Note: the PDK is modified. The flow below ran on IHP SG13G2 with a modified .lib file, in which the cells' delays, pin capacitances and power were randomly rescaled. The results are therefore not those of the original IHP SG13G2. The other PDK files (.lef, .gds, wire RC) are unchanged.

### src/rtl/calc_sequencer.sv
// Keypad calculator sequencer: builds BCD operands A/B, latches the operator,
// runs the start/done handshake with the shared BCD ALU and selects the
// value shown on the seven-segment display.
module calc_sequencer #(
    parameter int unsigned DIGITS  = 3,
    parameter int unsigned TIMEOUT = 1023
) (
    input  logic                  CLOCK_50,
    input  logic                  reset,
    input  logic                  digit_pulse,
    input  logic [3:0]            digit,
    input  logic                  op_pulse,
    input  logic [1:0]            op,
    input  logic                  eq_pulse,
    input  logic                  clr_pulse,
    input  logic                  alu_done,
    input  logic [4*DIGITS-1:0]   alu_result,
    input  logic                  alu_overflow,
    output logic                  alu_start,
    output logic [1:0]            alu_op,
    output logic [4*DIGITS-1:0]   alu_a,
    output logic [4*DIGITS-1:0]   alu_b,
    output logic [4*DIGITS-1:0]   display,
    output logic                  busy,
    output logic                  err
);

    localparam int unsigned W  = 4 * DIGITS;
    localparam int unsigned CW = $clog2(DIGITS + 1);
    localparam int unsigned TW = $clog2(TIMEOUT + 1);

    typedef enum logic [2:0] {
        ENTER_A,
        ENTER_B,
        EXEC,
        SHOW,
        ERR
    } state_t;

    state_t          r_state;
    logic [W-1:0]    r_a;
    logic [W-1:0]    r_b;
    logic [W-1:0]    r_r;
    logic [CW-1:0]   r_cnt_a;
    logic [CW-1:0]   r_cnt_b;
    logic [1:0]      r_op;
    logic [TW-1:0]   r_timer;
    logic            r_start;
    logic            r_busy;
    logic            r_err;
    logic [W-1:0]    r_display;

    state_t          w_state_nxt;
    logic [W-1:0]    w_a_nxt;
    logic [W-1:0]    w_b_nxt;
    logic [W-1:0]    w_r_nxt;
    logic [CW-1:0]   w_cnt_a_nxt;
    logic [CW-1:0]   w_cnt_b_nxt;
    logic [1:0]      w_op_nxt;
    logic [TW-1:0]   w_timer_nxt;
    logic            w_start_nxt;
    logic [W-1:0]    w_display_nxt;
    logic            w_digit_ok;
    logic            w_a_full;
    logic            w_b_full;

    // Digit keys above 9 are not BCD and never reach the operand registers.
    assign w_digit_ok = digit_pulse && (digit <= 4'd9);
    assign w_a_full   = (r_cnt_a == CW'(DIGITS));
    assign w_b_full   = (r_cnt_b == CW'(DIGITS));

    // State and datapath registers; every output is driven from one of these.
    always_ff @(posedge CLOCK_50 or posedge reset) begin
        if (reset) begin
            r_state   <= ENTER_A;
            r_a       <= '0;
            r_b       <= '0;
            r_r       <= '0;
            r_cnt_a   <= '0;
            r_cnt_b   <= '0;
            r_op      <= '0;
            r_timer   <= '0;
            r_start   <= 1'b0;
            r_busy    <= 1'b0;
            r_err     <= 1'b0;
            r_display <= '0;
        end else begin
            r_state   <= w_state_nxt;
            r_a       <= w_a_nxt;
            r_b       <= w_b_nxt;
            r_r       <= w_r_nxt;
            r_cnt_a   <= w_cnt_a_nxt;
            r_cnt_b   <= w_cnt_b_nxt;
            r_op      <= w_op_nxt;
            r_timer   <= w_timer_nxt;
            r_start   <= w_start_nxt;
            r_busy    <= (w_state_nxt == EXEC);
            r_err     <= (w_state_nxt == ERR);
            r_display <= w_display_nxt;
        end
    end

    // Next-state logic; pulse priority is clr > eq > op > digit.
    always_comb begin
        w_state_nxt = r_state;
        w_a_nxt     = r_a;
        w_b_nxt     = r_b;
        w_r_nxt     = r_r;
        w_cnt_a_nxt = r_cnt_a;
        w_cnt_b_nxt = r_cnt_b;
        w_op_nxt    = r_op;
        w_timer_nxt = r_timer;
        w_start_nxt = 1'b0;

        if (clr_pulse) begin
            w_state_nxt = ENTER_A;
            w_a_nxt     = '0;
            w_b_nxt     = '0;
            w_r_nxt     = '0;
            w_cnt_a_nxt = '0;
            w_cnt_b_nxt = '0;
            w_op_nxt    = '0;
            w_timer_nxt = '0;
        end else begin
            case (r_state)
                ENTER_A: begin
                    if (eq_pulse) begin
                        w_state_nxt = ENTER_A;
                    end else if (op_pulse) begin
                        w_op_nxt    = op;
                        w_b_nxt     = '0;
                        w_cnt_b_nxt = '0;
                        w_state_nxt = ENTER_B;
                    end else if (w_digit_ok && !w_a_full) begin
                        w_a_nxt     = (r_a << 4) | W'(digit);
                        w_cnt_a_nxt = r_cnt_a + CW'(1);
                    end
                end
                ENTER_B: begin
                    if (eq_pulse) begin
                        w_start_nxt = 1'b1;
                        w_timer_nxt = '0;
                        w_state_nxt = EXEC;
                    end else if (op_pulse) begin
                        w_op_nxt    = op;
                    end else if (w_digit_ok && !w_b_full) begin
                        w_b_nxt     = (r_b << 4) | W'(digit);
                        w_cnt_b_nxt = r_cnt_b + CW'(1);
                    end
                end
                EXEC: begin
                    if (alu_done) begin
                        if (alu_overflow) begin
                            w_state_nxt = ERR;
                        end else begin
                            w_r_nxt     = alu_result;
                            w_state_nxt = SHOW;
                        end
                    end else if (r_timer == TW'(TIMEOUT - 1)) begin
                        w_state_nxt = ERR;
                    end else begin
                        w_timer_nxt = r_timer + TW'(1);
                    end
                end
                SHOW: begin
                    if (eq_pulse) begin
                        w_state_nxt = SHOW;
                    end else if (op_pulse) begin
                        // Chained operation: the previous result becomes A.
                        w_a_nxt     = r_r;
                        w_cnt_a_nxt = CW'(DIGITS);
                        w_op_nxt    = op;
                        w_b_nxt     = '0;
                        w_cnt_b_nxt = '0;
                        w_state_nxt = ENTER_B;
                    end else if (w_digit_ok) begin
                        w_a_nxt     = W'(digit);
                        w_cnt_a_nxt = CW'(1);
                        w_state_nxt = ENTER_A;
                    end
                end
                ERR: begin
                    w_state_nxt = ERR;
                end
                default: begin
                    w_state_nxt = ENTER_A;
                end
            endcase
        end
    end

    // Display source follows the state being entered so it lands one cycle after the pulse.
    always_comb begin
        w_display_nxt = '0;
        case (w_state_nxt)
            ENTER_A:       w_display_nxt = w_a_nxt;
            ENTER_B, EXEC: w_display_nxt = w_b_nxt;
            SHOW:          w_display_nxt = w_r_nxt;
            default:       w_display_nxt = '0;
        endcase
    end

    assign alu_start = r_start;
    assign alu_op    = r_op;
    assign alu_a     = r_a;
    assign alu_b     = r_b;
    assign display   = r_display;
    assign busy      = r_busy;
    assign err       = r_err;

endmodule

### config.mk
export PLATFORM = ihp-sg13g2
export DESIGN_NAME = calc_sequencer
export DESIGN_NICKNAME = d
export VERILOG_FILES = /design/src/rtl/calc_sequencer.sv
export SDC_FILE = /design/constraint.sdc
export NUM_CORES = 1
export LEC_CHECK = 0
export ABC_AREA = 1
export ABC_CLOCK_PERIOD_IN_PS = 2600
export BUFFER_PORTS_ARGS = -buffer_cell sg13g2_buf_2
export CORE_UTILIZATION = 35
export CTS_CLUSTER_DIAMETER = 60
export DETAILED_ROUTE_END_ITERATION = 8
export LIB_FILES = /design/modified/sg13g2_stdcell_typ_1p20V_25C.lib
export PLACE_DENSITY = 0.58
export SLEW_MARGIN = 20
export SYNTH_ARGS = -nofsm -noshare
export SYNTH_HDL_FRONTEND = slang
export SYNTH_SLANG_ARGS = --single-unit
### constraint.sdc
create_clock -name CLOCK_50 -period 2.6 [get_ports CLOCK_50]
set_clock_uncertainty 0.2 [all_clocks]
set_input_delay 0.39 -clock CLOCK_50 [delete_from_list [all_inputs] [get_ports CLOCK_50]]
set_output_delay 0.39 -clock CLOCK_50 [all_outputs]
set_load 0.02 [all_outputs]
### ihp-sg13g2_excerpts/config.mk
# Some lines of ihp-sg13g2/config.mk
# A value set with ?= is a default, which the design's own settings replace.
export DONT_USE_CELLS += \
sg13g2_lgcp_1 \
sg13g2_sighold \
sg13g2_slgcp_1 \
sg13g2_dfrbp_2
export CORE_MARGIN ?= 17.5
export PLACE_DENSITY ?= 0.65
export MIN_ROUTING_LAYER    ?= Metal2
export MAX_ROUTING_LAYER    ?= Metal5
### ihp-sg13g2_excerpts/tech.lef
# Some lines of ihp-sg13g2/lef/sg13g2_tech.lef
LAYER Metal1
  TYPE ROUTING ;
  DIRECTION HORIZONTAL ;
  PITCH 0.42 ;
  WIDTH 0.16 ;
END Metal1
LAYER Metal2
  TYPE ROUTING ;
  DIRECTION VERTICAL ;
  PITCH 0.48 ;
  WIDTH 0.20 ;
END Metal2
LAYER Metal3
  TYPE ROUTING ;
  DIRECTION HORIZONTAL ;
  PITCH 0.42 ;
  WIDTH 0.20 ;
END Metal3
LAYER Metal4
  TYPE ROUTING ;
  DIRECTION VERTICAL ;
  PITCH 0.48 ;
  WIDTH 0.20 ;
END Metal4
LAYER Metal5
  TYPE ROUTING ;
  DIRECTION HORIZONTAL ;
  PITCH 0.42 ;
  WIDTH 0.20 ;
END Metal5
# Some lines of ihp-sg13g2/lef/sg13g2_stdcell.lef
SITE CoreSite
  CLASS CORE ;
  SIZE 0.48 BY 3.78 ;
END CoreSite
### ihp-sg13g2_excerpts/setRC.tcl
# Some lines of ihp-sg13g2/setRC.tcl
# Resistance in kohm and capacitance in pF, per um of wire. Final timing uses extracted values instead.
set_layer_rc -layer Metal2 -resistance 2.53519E-03 -capacitance 1.69121E-04
set_layer_rc -layer Metal3 -resistance 1.54329E-03 -capacitance 1.82832E-04
set_layer_rc -layer Metal4 -resistance 6.31424E-04 -capacitance 1.66454E-04
set_layer_rc -layer Metal5 -resistance 6.84051E-04 -capacitance 8.57431E-05
set_wire_rc -signal -resistance 2.07259E-03 -capacitance 1.73072E-04
set_wire_rc -clock -resistance 2.48603E-03 -capacitance 1.44812E-04
### ihp-sg13g2_excerpts/modified/cells.lib
/* modified .lib (not the original values) */
/* Excerpt of the modified library that the flow read. It holds, for a selection of cell families,
   the type with the most instances after synthesis. Some cells of the worst setup path after layout
   are included. Some of that path's arcs have their delay table, with only the index points near
   the path's slews and loads. Further tables are examples, with their first few index points only.
   Everything else is left out. */
/* /design/modified/sg13g2_stdcell_typ_1p20V_25C.lib (modified) */
library (sg13g2_stdcell_typ_1p20V_25C) {
  delay_model : table_lookup;
  capacitive_load_unit (1,pf);
  leakage_power_unit : "1pW";
  time_unit : "1ns";
  voltage_unit : "1V";
  nom_voltage : 1.2;
  power_lut_template (POWER_7x7ds1) {
    variable_1 : input_transition_time;
    variable_2 : total_output_net_capacitance;
  }
  lu_table_template (TIMING_DELAY_7x7ds1) {
    variable_1 : input_net_transition;
    variable_2 : total_output_net_capacitance;
  }
  power_lut_template (passive_POWER_7x1ds1) {
    variable_1 : input_transition_time;
  }
  cell (sg13g2_a21oi_1) {
    area : 9.072;
    cell_leakage_power : 179.729;
    pin (Y) {
      direction : "output";
      function : "!((A1*A2)+B1)";
      max_capacitance : 0.3;
      timing () {
        related_pin : "A1";
        timing_sense : negative_unate;
        timing_type : combinational;
        cell_rise (TIMING_DELAY_7x7ds1) {
          index_1 ("0.0186, 0.0966");
          index_2 ("0.001, 0.0234, 0.039");
          values ( \
            "0.073649, 0.280564, 0.421916", \
            "0.114057, 0.331524, 0.473542" \
          );
        }
      }
    }
    pin (A1) {
      direction : "input";
      capacitance : 0.00256183;
    }
    pin (A2) {
      direction : "input";
      capacitance : 0.00259207;
    }
    pin (B1) {
      direction : "input";
      capacitance : 0.00244655;
    }
  }
  cell (sg13g2_and2_1) {
    area : 9.072;
    cell_leakage_power : 177.517;
    pin (X) {
      direction : "output";
      function : "(A*B)";
      max_capacitance : 0.3;
      timing () {
        related_pin : "A";
        timing_sense : positive_unate;
        timing_type : combinational;
        cell_rise (TIMING_DELAY_7x7ds1) {
          index_1 ("0.0186, 0.0966, 0.174");
          index_2 ("0.001, 0.0234");
          values ( \
            "0.0636456, 0.129679", \
            "0.0945477, 0.161515", \
            "0.114827, 0.182587" \
          );
        }
      }
    }
    pin (A) {
      direction : "input";
      capacitance : 0.00221203;
    }
    pin (B) {
      direction : "input";
      capacitance : 0.00220642;
    }
  }
  cell (sg13g2_buf_1) {
    area : 7.2576;
    pin (X) {
      direction : "output";
      function : "A";
      max_capacitance : 0.3;
      timing () {
        related_pin : "A";
        timing_sense : positive_unate;
        timing_type : combinational;
        cell_rise (TIMING_DELAY_7x7ds1) {
          index_1 ("0.0186, 0.0966, 0.174");
          index_2 ("0.039, 0.0648, 0.108");
          values ( \
            "0.150946, 0.219278, 0.333421", \
            "0.183231, 0.251455, 0.365773", \
            "0.203626, 0.271965, 0.386129" \
          );
        }
      }
    }
    pin (A) {
      direction : "input";
      capacitance : 0.00162964;
    }
  }
  cell (sg13g2_buf_8) {
    area : 23.5872;
    cell_leakage_power : 1115.23;
    pin (X) {
      direction : "output";
      function : "A";
      max_capacitance : 2.4;
    }
    pin (A) {
      direction : "input";
      capacitance : 0.00616736;
    }
  }
  cell (sg13g2_dfrbpq_1) {
    area : 48.9888;
    cell_leakage_power : 510.516;
    pin (Q) {
      direction : "output";
      function : "IQ";
      max_capacitance : 0.3;
      timing () {
        related_pin : "CLK";
        timing_sense : non_unate;
        timing_type : rising_edge;
        cell_rise (TIMING_DELAY_7x7ds1) {
          index_1 ("0.0186, 0.0966");
          index_2 ("0.0234, 0.039, 0.0648");
          values ( \
            "0.201616, 0.241034, 0.306435", \
            "0.236329, 0.275852, 0.340928" \
          );
        }
      }
    }
    pin (CLK) {
      direction : "input";
      capacitance : 0.00202187;
      internal_power () {
        rise_power (passive_POWER_7x1ds1) {
          index_1 ("0.0186, 0.0966");
          values ( \
            "0.0184482, 0.017803" \
          );
        }
      }
    }
    pin (D) {
      direction : "input";
      capacitance : 0.00103632;
    }
    pin (RESET_B) {
      direction : "input";
      capacitance : 0.00371326;
    }
    ff (IQ,IQN) {
      clear : "RESET_B'";
      clocked_on : "CLK";
      next_state : "D";
    }
  }
  cell (sg13g2_inv_1) {
    area : 5.4432;
    cell_leakage_power : 77.4939;
    pin (Y) {
      direction : "output";
      function : "!(A)";
      max_capacitance : 0.3;
    }
    pin (A) {
      direction : "input";
      capacitance : 0.00212191;
    }
  }
  cell (sg13g2_inv_2) {
    area : 7.2576;
    pin (Y) {
      direction : "output";
      function : "!(A)";
      max_capacitance : 0.6;
      timing () {
        related_pin : "A";
        timing_sense : negative_unate;
        timing_type : combinational;
        cell_fall (TIMING_DELAY_7x7ds1) {
          index_1 ("0.0186, 0.0966, 0.174");
          index_2 ("0.001, 0.0468");
          values ( \
            "0.0240509, 0.099617", \
            "0.0475632, 0.162976", \
            "0.0597175, 0.210154" \
          );
        }
      }
    }
    pin (A) {
      direction : "input";
      capacitance : 0.00419941;
    }
  }
  cell (sg13g2_nand2_1) {
    area : 7.2576;
    cell_leakage_power : 87.7452;
    pin (Y) {
      direction : "output";
      function : "!(A*B)";
      max_capacitance : 0.3;
      internal_power () {
        related_pin : "B";
        rise_power (POWER_7x7ds1) {
          index_1 ("0.0186, 0.0966");
          index_2 ("0.001, 0.0234");
          values ( \
            "0.0031074, 0.00334243", \
            "0.00286439, 0.00312558" \
          );
        }
      }
    }
    pin (A) {
      direction : "input";
      capacitance : 0.00245304;
    }
    pin (B) {
      direction : "input";
      capacitance : 0.0025314;
    }
  }
  cell (sg13g2_nand2_2) {
    area : 10.8864;
    pin (Y) {
      direction : "output";
      function : "!(A*B)";
      max_capacitance : 0.6;
      timing () {
        related_pin : "A";
        timing_sense : negative_unate;
        timing_type : combinational;
        cell_rise (TIMING_DELAY_7x7ds1) {
          index_1 ("0.0186, 0.0966, 0.174");
          index_2 ("0.0468, 0.078");
          values ( \
            "0.0910278, 0.136569", \
            "0.13582, 0.182942", \
            "0.171111, 0.223811" \
          );
        }
      }
      timing () {
        related_pin : "B";
        timing_sense : negative_unate;
        timing_type : combinational;
        cell_fall (TIMING_DELAY_7x7ds1) {
          index_1 ("0.0186, 0.0966");
          index_2 ("0.001, 0.0468");
          values ( \
            "0.0352168, 0.139844", \
            "0.0602233, 0.178661" \
          );
        }
      }
    }
    pin (A) {
      direction : "input";
      capacitance : 0.00475288;
    }
    pin (B) {
      direction : "input";
      capacitance : 0.00485616;
    }
  }
  cell (sg13g2_nor2_1) {
    area : 7.2576;
    cell_leakage_power : 87.0697;
    pin (Y) {
      direction : "output";
      function : "!(A+B)";
      max_capacitance : 0.3;
      internal_power () {
        related_pin : "B";
        rise_power (POWER_7x7ds1) {
          index_1 ("0.0186, 0.0966");
          index_2 ("0.001, 0.0234, 0.039");
          values ( \
            "0.00240467, 0.00285444, 0.00285714", \
            "0.00231487, 0.00258177, 0.00262" \
          );
        }
      }
    }
    pin (A) {
      direction : "input";
      capacitance : 0.00304068;
    }
    pin (B) {
      direction : "input";
      capacitance : 0.00291906;
    }
  }
  cell (sg13g2_nor2_2) {
    area : 10.8864;
    pin (Y) {
      direction : "output";
      function : "!(A+B)";
      max_capacitance : 0.3;
      timing () {
        related_pin : "B";
        timing_sense : negative_unate;
        timing_type : combinational;
        cell_rise (TIMING_DELAY_7x7ds1) {
          index_1 ("0.0186, 0.0966");
          index_2 ("0.001, 0.0234");
          values ( \
            "0.0273336, 0.0873991", \
            "0.0453947, 0.117253" \
          );
        }
      }
    }
    pin (A) {
      direction : "input";
      capacitance : 0.00580332;
    }
    pin (B) {
      direction : "input";
      capacitance : 0.00560432;
    }
  }
  cell (sg13g2_nor2b_2) {
    area : 12.7008;
    pin (Y) {
      direction : "output";
      function : "!(A+!B_N)";
      max_capacitance : 0.6;
      timing () {
        related_pin : "A";
        timing_sense : negative_unate;
        timing_type : combinational;
        cell_fall (TIMING_DELAY_7x7ds1) {
          index_1 ("0.0186, 0.0966");
          index_2 ("0.001, 0.0468");
          values ( \
            "0.0176459, 0.0670665", \
            "0.03458, 0.107723" \
          );
        }
      }
    }
    pin (A) {
      direction : "input";
      capacitance : 0.00567165;
    }
    pin (B_N) {
      direction : "input";
      capacitance : 0.00268047;
    }
  }
  cell (sg13g2_o21ai_1) {
    area : 9.072;
    cell_leakage_power : 130.439;
    pin (Y) {
      direction : "output";
      function : "!((A1+A2)*B1)";
      max_capacitance : 0.3;
      timing () {
        related_pin : "A1";
        timing_sense : negative_unate;
        timing_type : combinational;
        cell_rise (TIMING_DELAY_7x7ds1) {
          index_1 ("0.0186, 0.0966");
          index_2 ("0.001, 0.0234, 0.039");
          values ( \
            "0.100931, 0.337677, 0.499786", \
            "0.143976, 0.386608, 0.549145" \
          );
        }
      }
    }
    pin (A1) {
      direction : "input";
      capacitance : 0.00293325;
    }
    pin (A2) {
      direction : "input";
      capacitance : 0.00290632;
    }
    pin (B1) {
      direction : "input";
      capacitance : 0.00279238;
    }
  }
  cell (sg13g2_xnor2_1) {
    area : 14.5152;
    cell_leakage_power : 163.604;
    pin (Y) {
      direction : "output";
      function : "!(A^B)";
      max_capacitance : 0.3;
      timing () {
        related_pin : "A";
        timing_sense : non_unate;
        timing_type : combinational;
        cell_rise (TIMING_DELAY_7x7ds1) {
          index_1 ("0.0186, 0.0966, 0.174");
          index_2 ("0.001, 0.0234");
          values ( \
            "0.0582038, 0.199464", \
            "0.0876734, 0.233884", \
            "0.105981, 0.263613" \
          );
        }
      }
    }
    pin (A) {
      direction : "input";
      capacitance : 0.00517205;
    }
    pin (B) {
      direction : "input";
      capacitance : 0.00468125;
    }
  }
}
The following results are with the modified .lib, not the original.
# Use of the excerpt's cells after synthesis
# synth_cells_by_type
cell_type,n,total_area_um2
nand2_1,105,762.0
nor2_1,74,537.1
dfrbpq_1,69,3380.2
nand2_2,41,446.3
inv_1,40,217.7
nor2_2,15,163.3
o21ai_1,12,108.9
buf_8,5,117.9
nor2b_2,5,63.5
a21oi_1,5,45.4
buf_1,5,36.3
inv_2,5,36.3
xnor2_1,1,14.5
and2_1,1,9.1
types not in the excerpt (12),103,1037.8
total,486,6976.3

# Worst setup path after layout, arc by arc
# With extracted wires. A load is pins plus wire; the timer also models wire resistance, so a delay can differ from the table's value at that load.
# layout_path_start
path_type,reg-to-reg
launch_clk_at_ns,0.2346
# layout_arcs
cell_type,arc,edges,wire_delay_in_ns,input_transition_ns,fanout,output_load_pF,cell_delay_ns,t_out_ns
dfrbpq_1,CLK to Q,rise to rise,0.0000,0.0235,8,0.0434,0.2541,0.4887
nor3_2,B to Y,rise to fall,0.0004,0.1645,3,0.0131,0.0794,0.5685
nand2_2,A to Y,fall to rise,0.0001,0.0506,8,0.0470,0.1090,0.6777
inv_2,A to Y,rise to fall,0.0003,0.1118,2,0.0091,0.0714,0.7494
nor2_2,B to Y,fall to rise,0.0001,0.0477,1,0.0062,0.0490,0.7986
nand2_2,B to Y,rise to fall,0.0001,0.0416,1,0.0066,0.0558,0.8544
nor2_2,B to Y,fall to rise,0.0001,0.0437,3,0.0199,0.0869,0.9414
nor2b_2,A to Y,rise to fall,0.0003,0.0877,2,0.0080,0.0434,0.9851
nor2b_2,A to Y,fall to rise,0.0000,0.0302,6,0.0242,0.0912,1.0764
nand2_2,A to Y,rise to fall,0.0001,0.1007,2,0.0158,0.0932,1.1696
inv_4,A to Y,fall to rise,0.0003,0.0725,4,0.0261,0.0696,1.2396
buf_1,A to X,rise to rise,0.0002,0.0577,8,0.0697,0.2472,1.4869
nand2_2,A to Y,rise to fall,0.0004,0.2731,1,0.0078,0.1009,1.5883
nand2_2,B to Y,fall to rise,0.0001,0.0760,1,0.0030,0.0481,1.6365
# layout_capture
arrival_time_ns,1.6365
t_required_ns,2.5320
setup_slack_ns,0.8955

The following results are with the modified .lib, not the original.
==> results.sh <==
export IMPL_status="finished with violations"
export IMPL_violations="fanout limit"
export IMPL_hold_class="reg -> reg"
export IMPL_arrival_ns=1.64
export IMPL_cts_buffer_depth=2
export IMPL_pwr_share_seq_pct=59.1
export IMPL_p_sw_uw=429
export IMPL_n_antenna_cell=0
export IMPL_clock_latency_ns=0.24
export IMPL_drc=0
export IMPL_p_total_mw=4.23
export IMPL_maxCapViolCount=0
export IMPL_die_height_um=176
export IMPL_ant_nets=0
export IMPL_grt_pass1_vias=3550
export IMPL_ys_seq_elements=69
export IMPL_dieArea_um2=31000
export IMPL_fillCellCount=1218
export IMPL_power_density_nw_per_um2=505
export IMPL_place_area_um2=7570
export IMPL_combPwrFrac_pct=4.2
export IMPL_syn2layout_area_growth_pct=20.1
export IMPL_p_sw_share_pct=10.1
export IMPL_fin_area_um2=8380
export IMPL_die_w_um=176
export IMPL_grt_pass1_wl_mm=23.2
export IMPL_min_period_ns=1.70
export IMPL_finalSetupTns_ns=0
export IMPL_finalMaxSlewViolations=0
export IMPL_syn_avg_cell_area_um2=14.4
export IMPL_cpMostUsedCell="nand2_2"
export IMPL_dp_hpwl_mm=11.5
export IMPL_rsz0062_at_grt="false"
export IMPL_critPathLaunchType="register"
export IMPL_postCtsSetupRepairBufs=0
export IMPL_well_tap_count=0
export IMPL_vias=3265
export IMPL_path_clk_slew_ns=0.02
export IMPL_yosys_warnings=1
export IMPL_dp_cells=569
export IMPL_ys_types=26
export IMPL_crit_chain="nor3_2 -> nand2_2 -> inv_2 -> nor2_2 -> nand2_2 -> nor2_2 -> nor2b_2 -> nor2b_2 -> nand2_2 -> inv_4 -> buf_1 -> nand2_2 -> nand2_2"
export IMPL_tightestPinTransition_ns=0.290
export IMPL_wl_per_cell_um=24.4
export IMPL_drt_iter0_markers=142
export IMPL_viasPerCell=5.47
export IMPL_ctsResizeCount=0
export IMPL_setup_viol=0
export IMPL_cts_root_buf="buf_8"
export IMPL_stdcell_count=597
export IMPL_syn_cell_area_um2=6980
export IMPL_place_port_buffers=66
export IMPL_cts_htree_levels=4
export IMPL_p_leak_nw=1110
export IMPL_io_pins=67
export IMPL_cp_max_fo=8
export IMPL_row_count=36
export IMPL_overflow=0
export IMPL_cp_required_ns=2.53
export IMPL_start_util_pct=36.5
export IMPL_gp_congestion=0.482
export IMPL_grt_max_degree=17
export IMPL_holdBufCountCts=0
export IMPL_wl_mm=14.6
export IMPL_core_area_um2=19100
export IMPL_period_share_pct=65.6
export IMPL_clock_sinks=69
export IMPL_worst_path_largest_cell_delay_ns=0.25
export IMPL_utilization_pct=43.8
export IMPL_synth_nets=512
export IMPL_cpMaxStageDelayCell="dfrbpq_1"
export IMPL_grtUsageTotal_pct=6.72
export IMPL_clockPowerShare_pct=36.7
export IMPL_cts_buffers=17
export IMPL_drtPass1Iterations=5
export IMPL_finalHoldViolCount=0
export IMPL_cts_tree="built"
export IMPL_maxSlewHeadroom_pct=88.4
export IMPL_critical_path_class="reg -> reg"
export IMPL_worstSetupEndpointType="register"
export IMPL_p_int_mw=3.80
export IMPL_antenna_found_initial=0
export IMPL_final_net_count=614
export IMPL_max_freq_ghz=0.587
export IMPL_syn_instance_count=486
export IMPL_drv_fanout=1
export IMPL_drive_gt1_share_pct=26.6
export IMPL_ys_seq_area_share_pct=48.5
export IMPL_ir_drop_mv=18.1
-- metal layers --
layer / vias to the layer above / routed length (µm) / track usage (%)
Metal5: - / 0 / 0
Metal4: 0 / 166 / 0
Metal3: 34 / 6760 / 11.1
Metal2: 1457 / 7670 / 16.3
Metal1: 1774 / - / -
-- logic make-up after synthesis --
kind of cell / after synthesis / synth area share (%)
buffers and inverters: 64 / 7.72
DFF: 69 / 48.5
and+or+nand+nor: 333 / 41.0
AOI/OAI and AO/OA: 19 / 2.57
xor gates and xnor gates: 1 / 0.208
-- critical path: cells and delay by family, from the launching register on --
family / cells / cell delay, ns
AND/OR/NAND/NOR: 10 / 0.76
flip-flops: 1 / 0.25
buffers and inverters: 3 / 0.39
-- cell usage in the layout, fill, tap and decap left out, types with 3 or more instances in the layout --
cell type | synthesis | layout
nand3b_1 | 3 | 3
nor3_2 | 5 | 5
nor2b_2 | 5 | 5
dfrbpq_1 | 69 | 69
buf_1 | 5 | 32
buf_2 | 3 | 66
inv_2 | 5 | 5
nand3_1 | 21 | 21
nand2_2 | 41 | 41
nor2_2 | 15 | 15
inv_4 | 4 | 4
buf_16 | 1 | 16
nand2_1 | 105 | 105
nor2_1 | 74 | 74
inv_1 | 40 | 51
nor2b_1 | 30 | 30
a21oi_1 | 5 | 5
nor3_1 | 31 | 31
o21ai_1 | 12 | 12
-- area by class of cell --
| class | count | area, µm² | area share, % |
|---|---|---|---|
| sequential | 69 | 3380 | 40.4 |
| multi-input combinational | 353 | 3060 | 36.5 |
| timing repair buffer | 98 | 831 | 9.92 |
| clock buffer | 17 | 749 | 8.95 |
| inverter | 49 | 298 | 3.55 |
| clock inverter | 11 | 59.9 | 0.715 |
-- power groups by stage --
stage	registers, mW	logic, mW	clock network (mW)
global route	2.50	0.196	1.63
global placement	2.52	0.174	0
detailed placement	2.52	0.177	0
finish	2.50	0.176	1.55
floorplan	2.52	0.123	0
CTS	2.50	0.177	1.57
-- registers in the layout (all words and copies together) (netlist names), 2 cells and up --
signal   flops
alu_a       12
alu_b       12
display     12
r_r         12
r_timer     10
r_state      3
alu_op       2
r_cnt_a      2
r_cnt_b      2
-- path summary, 6_finish.rpt --
| check | startpoint | end | slack [ns] | cells after the start |
|---|---|---|---|---|
| setup / recovery | r_state[2] | display[3] | 0.90 | 13 |
| setup reg to reg | r_state[2] | display[3] | 0.90 | 13 |
| hold / removal | r_cnt_b[1] | r_cnt_b[1] | 0.08 | 2 |
| min in group asynchronous | reset | r_r[7] | 0.27 | 2 |
| max in group asynchronous | reset | display[5] | 1.30 | 5 |
| hold reg to reg | r_cnt_b[1] | r_cnt_b[1] | 0.08 | 2 |
-- cell usage after synthesis, drive strengths merged --
cell type | n | share of area [%]
a21oi | 6 | 0.86
a22oi | 1 | 0.16
and2 | 1 | 0.13
buf | 15 | 3.5
dfrbpq | 69 | 48
inv | 49 | 4.3
nand2 | 146 | 17
nand2b | 2 | 0.26
nand3 | 21 | 2.7
nand3b | 3 | 0.55
nor2 | 89 | 10
nor2b | 35 | 4.8
nor3 | 36 | 5.2
o21ai | 12 | 1.6
xnor2 | 1 | 0.21
-- per-stage QoR --
step	hold WS, ns	worst slack (ns)
final	0.0822	0.896
after global routing	0.0999	0.746
after CTS	0.0795	0.914
after detailed placement	0.0727	0.707
after global placement	0.0647	0.731
after floorplan	0.0512	0.616
No activity file was read; power rests on OpenSTA's default activity.
